<file path="config.mk">
export PLATFORM = asap7
export DESIGN_NAME = videocard_host_loader
export DESIGN_NICKNAME = d
export VERILOG_FILES = /design/src/rtl/videocard_host_pkg.sv /design/src/rtl/videocard_poll_timer.sv /design/src/rtl/videocard_host_loader.sv
export SDC_FILE = /design/constraint.sdc
export NUM_CORES = 1
export LEC_CHECK = 0
export ABC_AREA = 1
export BUFFER_PORTS_ARGS = -buffer_cell BUFx2_ASAP7_75t_R
export CAP_MARGIN = 20
export CELL_PAD_IN_SITES_DETAIL_PLACEMENT = 1
export CELL_PAD_IN_SITES_GLOBAL_PLACEMENT = 1
export CORE_ASPECT_RATIO = 0.8
export CORE_MARGIN = 1
export CORE_UTILIZATION = 43
export CORNER = BC
export DETAILED_ROUTE_END_ITERATION = 10
export GPL_TIMING_DRIVEN = 0
export PLACE_DENSITY = 0.86
export SLEW_MARGIN = 25
export SYNTH_ARGS = -nofsm -noshare
export SYNTH_HDL_FRONTEND = slang
export SYNTH_SLANG_ARGS = --single-unit
</file>
<file path="constraint.sdc">
# times in ps, capacitances in fF
create_clock -name clk -period 500 [get_ports clk]
set_clock_uncertainty 15 [all_clocks]
set_input_delay 25 -clock clk [delete_from_list [all_inputs] [get_ports clk]]
set_output_delay 25 -clock clk [all_outputs]
set_load 10 [all_outputs]
</file>
<file path="src/rtl/videocard_host_pkg.sv">
// Shared encodings for the video card host loader: FSM states and control register map.
package videocard_host_pkg;

    typedef logic [2:0] state_t;

    localparam state_t ST_IDLE      = 3'd0;
    localparam state_t ST_WRITE     = 3'd1;
    localparam state_t ST_DRAIN     = 3'd2;
    localparam state_t ST_KICK      = 3'd3;
    localparam state_t ST_POLL_REQ  = 3'd4;
    localparam state_t ST_POLL_WAIT = 3'd5;
    localparam state_t ST_FINISH    = 3'd6;

    localparam int unsigned CTRL_START      = 0;
    localparam int unsigned CTRL_STATUS     = 1;
    localparam int unsigned START_VAL       = 1;
    localparam int unsigned STATUS_BUSY_BIT = 0;

endpackage

</file>
<file path="src/rtl/videocard_poll_timer.sv">
// Saturating count of status polls issued; flags when the poll budget is used up.
module videocard_poll_timer #(
    parameter int unsigned LIMIT = 1024
) (
    input  logic clk_i,
    input  logic reset_i,
    input  logic clr_i,
    input  logic inc_i,
    output logic limit_o
);

    localparam int unsigned CW = $clog2(LIMIT + 1);

    logic [CW-1:0] count_q, count_d;

    assign limit_o = (count_q == CW'(LIMIT));

    always_comb begin
        count_d = count_q;
        if (clr_i) begin
            count_d = '0;
        end else if (inc_i && !limit_o) begin
            count_d = count_q + 1'b1;
        end
    end

    always_ff @(posedge clk_i) begin
        if (reset_i) begin
            count_q <= '0;
        end else begin
            count_q <= count_d;
        end
    end

endmodule

</file>
<file path="src/rtl/videocard_host_loader.sv">
// Streams a block of words into video memory, kicks the card via its control port,
// then polls the status register until idle or until the poll budget runs out.
module videocard_host_loader
    import videocard_host_pkg::*;
#(
    parameter int WIDTH      = 32,
    parameter int ADDR_W     = WIDTH / 2,
    parameter int POLL_LIMIT = 1024
) (
    input  logic                 clk,
    input  logic                 reset_sink_reset,
    input  logic                 start,
    input  logic [ADDR_W-1:0]    base_addr,
    input  logic [ADDR_W-1:0]    word_count,
    input  logic                 src_valid,
    input  logic [WIDTH-1:0]     src_data,
    output logic                 src_ready,
    output logic [ADDR_W-1:0]    address,
    output logic [WIDTH-1:0]     data_out,
    output logic [WIDTH/8-1:0]   byteenable,
    output logic                 write,
    input  logic                 waitrequest,
    output logic                 address_control,
    output logic [WIDTH-1:0]     data_out_control,
    input  logic [WIDTH-1:0]     data_in_control,
    output logic                 write_control,
    output logic                 read_control,
    output logic                 busy,
    output logic                 done,
    output logic                 timeout
);

    state_t              state_q, state_d;
    logic [ADDR_W-1:0]   ptr_q, ptr_d;
    logic [ADDR_W-1:0]   remaining_q, remaining_d;
    logic [ADDR_W-1:0]   address_q, address_d;
    logic [WIDTH-1:0]    data_q, data_d;
    logic                write_q, write_d;
    logic                timeout_q, timeout_d;

    logic wr_free, accept, status_busy;
    logic poll_clr, poll_inc, poll_limit;
    logic unused_status;

    // A pending write frees the bus once the slave stops stalling it.
    assign wr_free     = !write_q || !waitrequest;
    assign src_ready   = (state_q == ST_WRITE) && (remaining_q != '0) && wr_free;
    assign accept      = src_valid && src_ready;
    assign status_busy = data_in_control[STATUS_BUSY_BIT];
    assign unused_status = ^data_in_control[WIDTH-1:1];

    assign address          = address_q;
    assign data_out         = data_q;
    assign write            = write_q;
    assign byteenable       = '1;
    assign timeout          = timeout_q;
    assign busy             = (state_q != ST_IDLE);
    assign done             = (state_q == ST_FINISH);
    assign write_control    = (state_q == ST_KICK);
    assign read_control     = (state_q == ST_POLL_REQ);
    assign address_control  = (state_q == ST_POLL_REQ) ? 1'(CTRL_STATUS) : 1'(CTRL_START);
    assign data_out_control = (state_q == ST_KICK) ? WIDTH'(START_VAL) : '0;

    videocard_poll_timer #(
        .LIMIT(POLL_LIMIT)
    ) u_poll_timer (
        .clk_i   (clk),
        .reset_i (reset_sink_reset),
        .clr_i   (poll_clr),
        .inc_i   (poll_inc),
        .limit_o (poll_limit)
    );

    always_comb begin
        state_d     = state_q;
        ptr_d       = ptr_q;
        remaining_d = remaining_q;
        address_d   = address_q;
        data_d      = data_q;
        write_d     = write_q;
        timeout_d   = timeout_q;
        poll_clr    = 1'b0;
        poll_inc    = 1'b0;

        if (wr_free) begin
            write_d = 1'b0;
        end

        case (state_q)
            ST_IDLE: begin
                if (start) begin
                    ptr_d       = base_addr;
                    remaining_d = word_count;
                    timeout_d   = 1'b0;
                    poll_clr    = 1'b1;
                    state_d     = (word_count == '0) ? ST_KICK : ST_WRITE;
                end
            end
            ST_WRITE: begin
                if (accept) begin
                    address_d   = ptr_q;
                    data_d      = src_data;
                    write_d     = 1'b1;
                    ptr_d       = ptr_q + 1'b1;
                    remaining_d = remaining_q - 1'b1;
                    if (remaining_q == ADDR_W'(1)) begin
                        state_d = ST_DRAIN;
                    end
                end
            end
            ST_DRAIN: begin
                if (wr_free) begin
                    state_d = ST_KICK;
                end
            end
            ST_KICK: begin
                state_d = ST_POLL_REQ;
            end
            ST_POLL_REQ: begin
                poll_inc = 1'b1;
                state_d  = ST_POLL_WAIT;
            end
            ST_POLL_WAIT: begin
                if (!status_busy) begin
                    state_d = ST_FINISH;
                end else if (poll_limit) begin
                    timeout_d = 1'b1;
                    state_d   = ST_FINISH;
                end else begin
                    state_d = ST_POLL_REQ;
                end
            end
            ST_FINISH: begin
                state_d = ST_IDLE;
            end
            default: begin
                state_d = ST_IDLE;
            end
        endcase
    end

    always_ff @(posedge clk) begin
        if (reset_sink_reset) begin
            state_q     <= ST_IDLE;
            ptr_q       <= '0;
            remaining_q <= '0;
            address_q   <= '0;
            data_q      <= '0;
            write_q     <= 1'b0;
            timeout_q   <= 1'b0;
        end else begin
            state_q     <= state_d;
            ptr_q       <= ptr_d;
            remaining_q <= remaining_d;
            address_q   <= address_d;
            data_q      <= data_d;
            write_q     <= write_d;
            timeout_q   <= timeout_d;
        end
    end

endmodule

</file>
==> results.toml, run 1 <==
[clocking]
htreeDepth = 3
clock_latency_ps = 51
numCtsBuffers = 9
cts_buffer_depth = 2
cts_root_buf = "BUFx4"
cts_resized = 0
clk_pin_slew_ps = 22
cts_sinks = 96
tritoncts = "built"

[setup_path]
start_kind = "flip-flop"
crit_chain = "NAND2x1 > NOR2x2 > NAND2x2 > OAI21x1 > OAI21x1 > NAND2x2 > INVx2 > OAI21x1 > AOI21x1 > BUFx2"
end_kind = "flip-flop"
cp_slowest_cell = "DFFHQNx1"
cp_slowest_stage_delay_ps = 52
worst_path_most_repeated_cell = "OAI21x1"
critPathMaxFanout = 10
crit_arrival_ps = 309
crit_type = "flip-flop to flip-flop"
cp.required_ps = 528
worst-path-buf-inv = 2
cp_top_family = "simple AND/OR/NAND/NOR gates"

[placed_design]
place_ws_ps = 229
postPlaceCellArea_um2 = 95.8
place.gp.congestion = 0.561
dp_hpwl_um = 1510
io_buffers = 125

[detailed_routing]
postRouteAntennaNets = 0
wl_per_cell_um = 1.96
wirelength_um = 2110
drc = 0
via_per_inst = 6.36
drtIter0Drc = 106
first_pass_iters = 3
vias = 6828

[synthesis]
yosys-top-cells-area = "DFFHQNx1, NAND2x1, OA211x2"
synth.top_cell.area_share_pct = 33.9
yosys.cell_count.top_type = "INVx1"
synth-seq-cells = 96
ys_seq_area_share_pct = 33.9
async_reset_ff_share_pct = 0
synth_cell_type_count = 32
ys_warn_count = 1
netlist_top_cells_count = "INVx1, NAND2x1, DFFHQNx1"
netlist_instances = 723
syn_area_per_cell_um2 = 0.114
synth_top_area_cell = "DFFHQNx1"
synthFlopType = "DFFHQNx1"
netlist_area_um2 = 82.7

[floorplanning]
dieArea_um2 = 252
pin_count = 193
core_area_um2 = 188
fp.dieW_um = 17.5
initial_core_util_pct = 44.0
placementRows = 45
die_y_um = 14.4

[timing]
min_period_ps = 280
holdWs_ps = 1.33
fin_crit_sh_pct = 56.1
maxSlewHeadroom_pct = 79.8
rsz0062_at_grt = "false"
finalWorstSetupSlack_ps = 220
fin_tns_setup_ps = 0
final_hold_viol_count = 0
tightest_slew_ps = 64.6
fmax_mhz = 3570
slew_violations = 0
finalSetupViolations = 0

[cells_and_area]
nFillCells = 1542
n_antenna_cell = 0
utilization_pct = 55.5
regArea_um2 = 28.0
syn2layout_area_growth_pct = 25.9
multi_input_area_um2 = 43.0
final_layout_size_suffix_gt1_share_pct = 43.2
final_nets = 1080
fin_area_um2 = 104

[pwr]
power_density_mw_per_mm2 = 9680
peakVddDrop_mv = 2.83
p_leak_nw = 64.4

[flow_run]
drv_cap = 0

[global_route]
grtUsagem2_pct = 23.6
grt_pass1_wl_um = 3300
m3_usage_pct = 20.4
grt_pass1_vias = 6579
track_usage_pct = 10.2
grt.overflow.total = 0
busiest_layer = "M2"
use_m4_pct = 2.99
grt_max_degree = 17

[status]
status = "finished, final reports clean"

[min_path]
hold_path_class = "primary input to flip-flop"
## repair_timing
action / 4_1_cts / 5_1_grt
setup buffers: 0 / 0
hold buffers: 87 / 0
hold endpoints to repair: 70 / 0
## path summary, 6_finish.rpt
check,startpoint,endpoint,slack (ps),depth (start not counted)
max reg2reg,remaining_q[2],ptr_q[14],220,10
min reg2reg,ptr_q[10],ptr_q[10],27,1
min,word_count[4],remaining_q[4],1,4
max,remaining_q[2],ptr_q[14],220,10
## report_power, final
part           switching, mW  internal, mW
Sequential            0.0297         0.351
Clock                  0.107        0.0687
Combinational          0.281         0.170
## cells in the final DEF (no fill, tap or decap)
cell,synthesis,routed
XOR2x2,14,14
AOI21x1,38,38
AOI22x1,2,2
BUFx3,2,2
INVx6,0,1
DFFHQNx1,96,96
NOR2x2,1,1
TIELOx1,1,31
BUFx12,0,1
XNOR2x2,1,1
OR4x1,6,6
TIEHIx1,1,4
AO22x1,1,1
OR3x1,1,1
INVx1,126,126
AND3x1,13,13
AND4x1,6,6
BUFx4,0,9
NOR2x1,52,52
OAI21x1,26,26
BUFx4f,2,3
INVx2,4,4
CKINVDCx5p33,0,1
BUFx2,70,282
NAND2x1,99,99
AO21x1,43,43
OA21x2,24,24
OR5x1,1,1
AOI211x1,4,4
NAND2x2,3,3
INVx3,0,3
AND2x2,25,25
NAND3x1,7,7
AO32x1,1,1
OA211x2,49,49
NOR3x1,2,2
BUFx6f,2,2
## area by class of cell
cell class	count	share of cell area, %
plain buffers	76	5.57
clock buffers	11	1.22
clock inverters	5	0.630
inverters	130	5.52
multi-input cells	419	41.3
flip-flops and latches	96	26.9
well taps	90	2.52
tie cells	35	1.47
repair buffers	212	14.8
## layer usage
layer  up-vias  part of all wire [%]  wire, um
M6           0                     0         0
M1        2737                     -         -
M3         376                    47      1000
M5           0                   3.4        72
M4          95                   8.9       188
M2        3620                    40       846
M7           -                     0         0
## worst min-delay path: stages
cell and delay (ps):
BUFx2 11, BUFx2 14, AO21x1 14, OA21x2 16
## stage by stage
stage          std cells  total power, mW
6_report            1074             1.01
5_1_grt             1074             1.04
4_1_cts             1074             1.01
3_5_place_dp         971            0.825
3_3_place_gp         971            0.822
2_1_floorplan        756            0.756
## cells by family after synthesis
group | Yosys count | share of synthesized area, %
AOI/OAI and AO/OA | 188 | 25.0
xor gates and xnor gates | 15 | 2.91
buffers and inverters | 206 | 14.0
DFF | 96 | 33.9
other | 2 | 0.106
and+or+nand+nor | 216 | 24.2
## flip-flops by register name, summed over array words and instances, names as in the netlist
signal	cells
state_q	3
u_poll_timer.count_q	11
data_out	32
timeout	1
address	16
ptr_q	16
remaining_q	16
write	1
Note: power is estimated with default switching activity, not from simulation.
==> run 2, diff against run 1 <==
--- a/config.mk
+++ b/config.mk
@@ -5,18 +5,18 @@
 export SDC_FILE = /design/constraint.sdc
 export NUM_CORES = 1
 export LEC_CHECK = 0
-export ABC_AREA = 1
+export ABC_AREA = 0
 export BUFFER_PORTS_ARGS = -buffer_cell BUFx2_ASAP7_75t_R
 export CAP_MARGIN = 20
 export CELL_PAD_IN_SITES_DETAIL_PLACEMENT = 1
 export CELL_PAD_IN_SITES_GLOBAL_PLACEMENT = 1
 export CORE_ASPECT_RATIO = 0.8
 export CORE_MARGIN = 1
-export CORE_UTILIZATION = 43
+export CORE_UTILIZATION = 35
 export CORNER = BC
 export DETAILED_ROUTE_END_ITERATION = 10
 export GPL_TIMING_DRIVEN = 0
-export PLACE_DENSITY = 0.86
+export PLACE_DENSITY = 0.77
 export SLEW_MARGIN = 25
 export SYNTH_ARGS = -nofsm -noshare
 export SYNTH_HDL_FRONTEND = slang
==> constraint.sdc (replaced) <==
# times in ps, capacitances in fF
create_clock -name clk -period 250 [get_ports clk]
set_clock_uncertainty 15 [all_clocks]
set_input_delay 12.5 -clock clk [delete_from_list [all_inputs] [get_ports clk]]
set_output_delay 12.5 -clock clk [all_outputs]
set_load 10 [all_outputs]
==> run 2 against run 1 <==
Register-to-register slack got worse by 220 ps. Critical path depth fell by 1. Sequential power rose to 2.6 times the previous value. Synthesized area shrank 11%. Worst hold slack barely moved. Core utilization fell by 5.0 points. Total power rose to 3.3 times the previous value. Cell area shrank 0.62%. Synthesized cell count fell by 16%. Global-route usage shrank 0.34 points.
==> results.toml, run 2 <==
[status]
status = "finished, final reports clean"

[cells_and_area]
fin_area_um2 = 103
final_cell_mix = "BUFx2, DFFHQNx1, INVx1"
final_nets = 1053
n_antenna_cell = 0
final_cells = 1051
largest_register_ffs = 32
nFillCells = 1536
final_common_cell = "BUFx2"
final_layout_size_suffix_gt1_share_pct = 56.6
multi_input_area_um2 = 35.9
utilization_pct = 50.5
syn2layout_area_growth_pct = 40.7
regArea_um2 = 28.0

[pwr]
power_density_mw_per_mm2 = 32100
p_leak_nw = 65.5
p_total_mw = 3.32
peakVddDrop_mv = 12.9

[floorplanning]
core_area_um2 = 205
pin_count = 193
die_y_um = 15.0
placementRows = 47
dieArea_um2 = 272
fp.dieW_um = 18.2
initial_core_util_pct = 35.9

[synthesis]
ys_seq_area_share_pct = 38.1
async_reset_ff_share_pct = 0
syn_area_per_cell_um2 = 0.122
synthFlopType = "DFFHQNx1"
synth-seq-cells = 96
yosys.cell_count.top_type = "DFFHQNx1"
ys_warn_count = 1
netlist_instances = 605
synth.top_cell.area_share_pct = 38.1
netlist_area_um2 = 73.5
yosys-top-cells-area = "DFFHQNx1, OA211x2, BUFx2"
synth_cell_type_count = 37
netlist_top_cells_count = "DFFHQNx1, INVx1, BUFx2"
synth_top_area_cell = "DFFHQNx1"

[setup_path]
cp_slowest_cell = "DFFHQNx1"
crit_type = "flip-flop to flip-flop"
worst-r2r-cell-count = 9
crit_arrival_ps = 276
cp_slowest_stage_delay_ps = 43
start_kind = "flip-flop"
critPathMaxFanout = 10
cp.required_ps = 279
end_kind = "flip-flop"
crit_chain = "AND4x1 > BUFx3 > AND4x2 > OR3x1 > BUFx6f > AO21x2 > BUFx6f > OA21x2 > OA21x2"

[timing]
final_hold_viol_count = 0
min_period_ps = 248
slew_violations = 0
finalSetupViolations = 0
maxSlewHeadroom_pct = 81.4
fin_crit_sh_pct = 99.1
tightest_slew_ps = 59.5
fmax_mhz = 4040

[placed_design]
postPlaceCellArea_um2 = 86.8
io_buffers = 125
dp_hpwl_um = 1570
place.gp.congestion = 0.594
placed_cells = 857

[min_path]
hold_path_class = "primary input to flip-flop"
min_path_cells = 5

[clocking]
tritoncts = "built"
clock_latency_ps = 53
cts_sinks = 96
cts_buffer_depth = 2
cts_root_buf = "BUFx4"
numCtsBuffers = 9
htreeDepth = 3
clk_pin_slew_ps = 26

[detailed_routing]
wl_per_cell_um = 2.14
first_pass_iters = 4
postRouteAntennaNets = 0
m2Wirelength_um = 876
vias = 6983
wl_m3_um = 1080
via_per_inst = 6.64
route.m4.wl_um = 217
drtIter0Drc = 127
wirelength_um = 2250
drc = 0

[global_route]
grt_pass1_vias = 6823
grt_pass1_wl_um = 3460
grt.overflow.total = 0
track_usage_pct = 9.88
grt_max_degree = 20

[flow_run]
drv_cap = 0
[run 2: changes by cell type after synthesis, sizes merged, moves of 12 or more]
cell,before,now
OR3,1,17
XOR2,14,2
OR2,0,39
AO32,1,21
AOI21,38,10
INV,130,78
NAND2,102,29
NOR2,53,22
[run 2: timing repair]
action / in CTS / in global routing
resized for setup: 7 / 11
setup buffers: 6 / 9
pin swaps: 0 / 5
setup endpoints to repair: 49 / 29
hold buffers: 164 / 1
hold endpoints to repair: 69 / 1
[run 2: power breakdown]
part	switching, mW	internal, mW	total, mW
Sequential	0.117	0.880	0.997
Combinational	1.09	0.769	1.86
Clock	0.247	0.219	0.466
[run 2: worst max-delay path, delay by kind of cell (launching register included)]
kind	cells	cell delay [ps]
and+or+nand+nor	3	71
AOI/OAI and AO/OA	3	54
buffers and inverters	3	52
DFF	1	43
[run 2: path summary, 6_finish.rpt]
check | from | endpoint | slack, ps
hold reg to reg | remaining_q[7] | remaining_q[7] | 27
setup / recovery | remaining_q[1] | remaining_q[0] | 2
setup reg to reg | remaining_q[1] | remaining_q[0] | 2
hold / removal | base_addr[7] | ptr_q[7] | 1
[run 2: layer usage]
metal | global-route usage (%) | vias to the layer above | share of wire, %
M3 | 19.8 | 415 | 48
M1 | - | 2715 | -
M6 | 0 | 0 | 0
M7 | 0 | - | 0
M4 | 2.82 | 85 | 9.6
M5 | 2.56 | 2 | 3.6
M2 | 22.8 | 3766 | 39
[run 2: cell families after synthesis]
family,Yosys count,share of synthesized area (%)
DFF,96,38.1
xor gates and xnor gates,3,0.654
buffers and inverters,159,13.0
AOI/OAI and AO/OA,166,25.6
and+or+nand+nor,179,22.5
other,2,0.119
[run 2: cell type report]
class	count	area share [%]
multi-input cells	348	34.7
tie cells	35	1.48
clock inverters	5	1.25
flip-flops and latches	96	27.1
inverters	78	3.33
plain buffers	79	6.03
clock buffers	11	1.73
repair buffers	305	21.7
well taps	94	2.65
[run 2: through the flow]
stage	TNS, ps	hold WS [ps]	setup WS (ps)
after floorplan	0	3.91	5.81
after global placement	-199	19.2	-12.0
after detailed placement	-420	19.6	-14.9
after CTS	0	0.157	0.981
after global routing	-10.6	0.0362	-1.79
final	0	1.34	2.27
==> run 3, diff against run 2 <==
--- a/config.mk
+++ b/config.mk
@@ -7,16 +7,16 @@
 export LEC_CHECK = 0
 export ABC_AREA = 0
 export BUFFER_PORTS_ARGS = -buffer_cell BUFx2_ASAP7_75t_R
-export CAP_MARGIN = 20
 export CELL_PAD_IN_SITES_DETAIL_PLACEMENT = 1
 export CELL_PAD_IN_SITES_GLOBAL_PLACEMENT = 1
 export CORE_ASPECT_RATIO = 0.8
 export CORE_MARGIN = 1
-export CORE_UTILIZATION = 35
+export CORE_UTILIZATION = 42
 export CORNER = BC
 export DETAILED_ROUTE_END_ITERATION = 10
 export GPL_TIMING_DRIVEN = 0
-export PLACE_DENSITY = 0.77
+export PLACE_DENSITY = 0.86
+export SETUP_SLACK_MARGIN = 5.0
 export SLEW_MARGIN = 25
 export SYNTH_ARGS = -nofsm -noshare
 export SYNTH_HDL_FRONTEND = slang
==> constraint.sdc (replaced) <==
# times in ps, capacitances in fF
create_clock -name clk -period 300 [get_ports clk]
set_clock_uncertainty 15 [all_clocks]
set_input_delay 15 -clock clk [delete_from_list [all_inputs] [get_ports clk]]
set_output_delay 15 -clock clk [all_outputs]
set_load 10 [all_outputs]
==> run 3 against run 2 <==
Via count grew 0.44%. Worst hold slack improved by 0.46 ps. Critical path depth fell by 3. Core utilization increased by 8.0 points. First-iteration DRC count up 38%. Sequential share of layout area is 0.84 points higher. Sequential power down 15%. Routed wire length grew 1.0%. Count of clock-buffer cells in the layout unchanged.
==> results.toml, run 3 (same netlist as run 2, synthesis figures left out) <==
[clocking]
numCtsBuffers = 9
clk_pin_slew_ps = 25
cts_buffer_depth = 2
cts_root_buf = "BUFx4"
tritoncts = "built"
cts_setup_buffers = 0
clock_latency_ps = 52
cts_sinks = 96
htreeDepth = 3

[cells_and_area]
final_cell_mix = "BUFx2, DFFHQNx1, INVx1"
fin_area_um2 = 100
multi_input_area_um2 = 35.9
final_nets = 1025
n_antenna_cell = 0
regArea_um2 = 28.0
nFillCells = 1345
final_common_cell = "BUFx2"
syn2layout_area_growth_pct = 36.2
final_cells = 1015
final_layout_size_suffix_gt1_share_pct = 54.5
largest_register_ffs = 32

[global_route]
grt_max_degree = 19
grt.overflow.total = 0
grt_pass1_vias = 6877
track_usage_pct = 11.7
grt_pass1_wl_um = 3490

[pwr]
p_leak_nw = 62.3
peakVddDrop_mv = 10.4
p_total_mw = 2.67
power_density_mw_per_mm2 = 26700

[timing]
rsz0062_at_grt = "false"
finalWorstSetupSlack_ps = 18.6
tightest_slew_ps = 58.2
min_period_ps = 281
finalSetupViolations = 0
maxSlewHeadroom_pct = 81.8
fmax_mhz = 3550
fin_crit_sh_pct = 93.8
fin_tns_setup_ps = 0
final_hold_viol_count = 0
slew_violations = 0

[floorplanning]
dieArea_um2 = 232
pin_count = 193
fp.dieW_um = 16.8
core_area_um2 = 171
initial_core_util_pct = 43.0
die_y_um = 13.8
placementRows = 43

[detailed_routing]
postRouteAntennaNets = 0
first_pass_iters = 3
via_per_inst = 6.91
vias = 7014
drtIter0Drc = 175
wl_per_cell_um = 2.24
wirelength_um = 2270
drc = 0

[placed_design]
io_buffers = 125
place_ws_ps = 39.8
dp_hpwl_um = 1500
place.gp.congestion = 0.562
postPlaceCellArea_um2 = 86.6
placed_cells = 849

[setup_path]
cp.required_ps = 270
worst-r2r-cell-count = 9
r2r-start = "remaining_q[5]"
r2r-end = "ptr_q[9]"
r2r_slack_ps = 19
crit_arrival_ps = 251
end_kind = "output pin"
start_kind = "flip-flop"
crit_type = "flip-flop to output pin"
critPathMaxFanout = 10

[min_path]
min_path_cells = 5
min-delay-start = "word_count[0]"
hold_path_class = "primary input to flip-flop"
holdPathEnd = "remaining_q[0]"

[flow_run]
drv_cap = 0

[status]
status = "finished, final reports clean"
run 3: changes by cell type in the layout (fill, tap and decap cells not counted), sizes merged:
| cell | before | now |
|---|---|---|
| INV | 80 | 81 |
| BUF | 395 | 367 |
| CKINVDC | 3 | 2 |
run 3: worst max-delay path, cell delays in order, from the launching register on:
cell and delay (ps):
DFFHQNx1 58, NAND2x2 24, NOR2x1 15, BUFx2 27, BUFx3 27, AND3x1 17, BUFx2 25
run 3: layout make-up:
cell class              instances  area share [%]
well taps                      86            2.50
inverters                      78            3.41
tie cells                      35            1.53
clock inverters                 5            1.03
clock buffers                  11            1.59
flip-flops and latches         96            27.9
repair buffers                275            20.0
plain buffers                  81            6.19
multi-input cells             348            35.8
run 3: where the power goes:
group | leakage (nW) | total, mW | switching [mW] | internal (mW)
sequential | 15.7 | 0.846 | 0.115 | 0.732
combinational | 44.8 | 1.47 | 0.886 | 0.587
clock | 1.89 | 0.354 | 0.197 | 0.157
run 3: per-layer routing:
metal	GRT usage (%)	part of all wire (%)	routed length, um
M7	0	0	0
M6	0	0	0
M5	2.84	3.5	80
M4	3.61	11	239
M3	25.6	51	1170
M2	24.6	35	788
run 3: repair_timing:
item,CTS,global route
resized for setup,0,1
endpoints found under the setup margin,0,1
hold endpoints to repair,67,0
hold buffers,150,0
run 3: worst max-delay path by stage:
stage                endpoint  slack, ps      startpoint
4_1_cts             src_ready         15      state_q[2]
2_1_floorplan  remaining_q[0]         56  remaining_q[1]
3_5_place_dp      address[15]         40  remaining_q[5]
6_report            src_ready         19      state_q[2]
5_1_grt             src_ready         11      state_q[2]
3_3_place_gp       address[3]         40  remaining_q[5]
run 3: metrics by stage:
step                      utilization [%]  hold slack (ps)
after detailed placement             50.6             22.2
after global routing                 58.5            0.221
final                                58.5             1.80
after CTS                            58.5            0.488
after floorplan                         -             6.41
after global placement               50.6             21.4
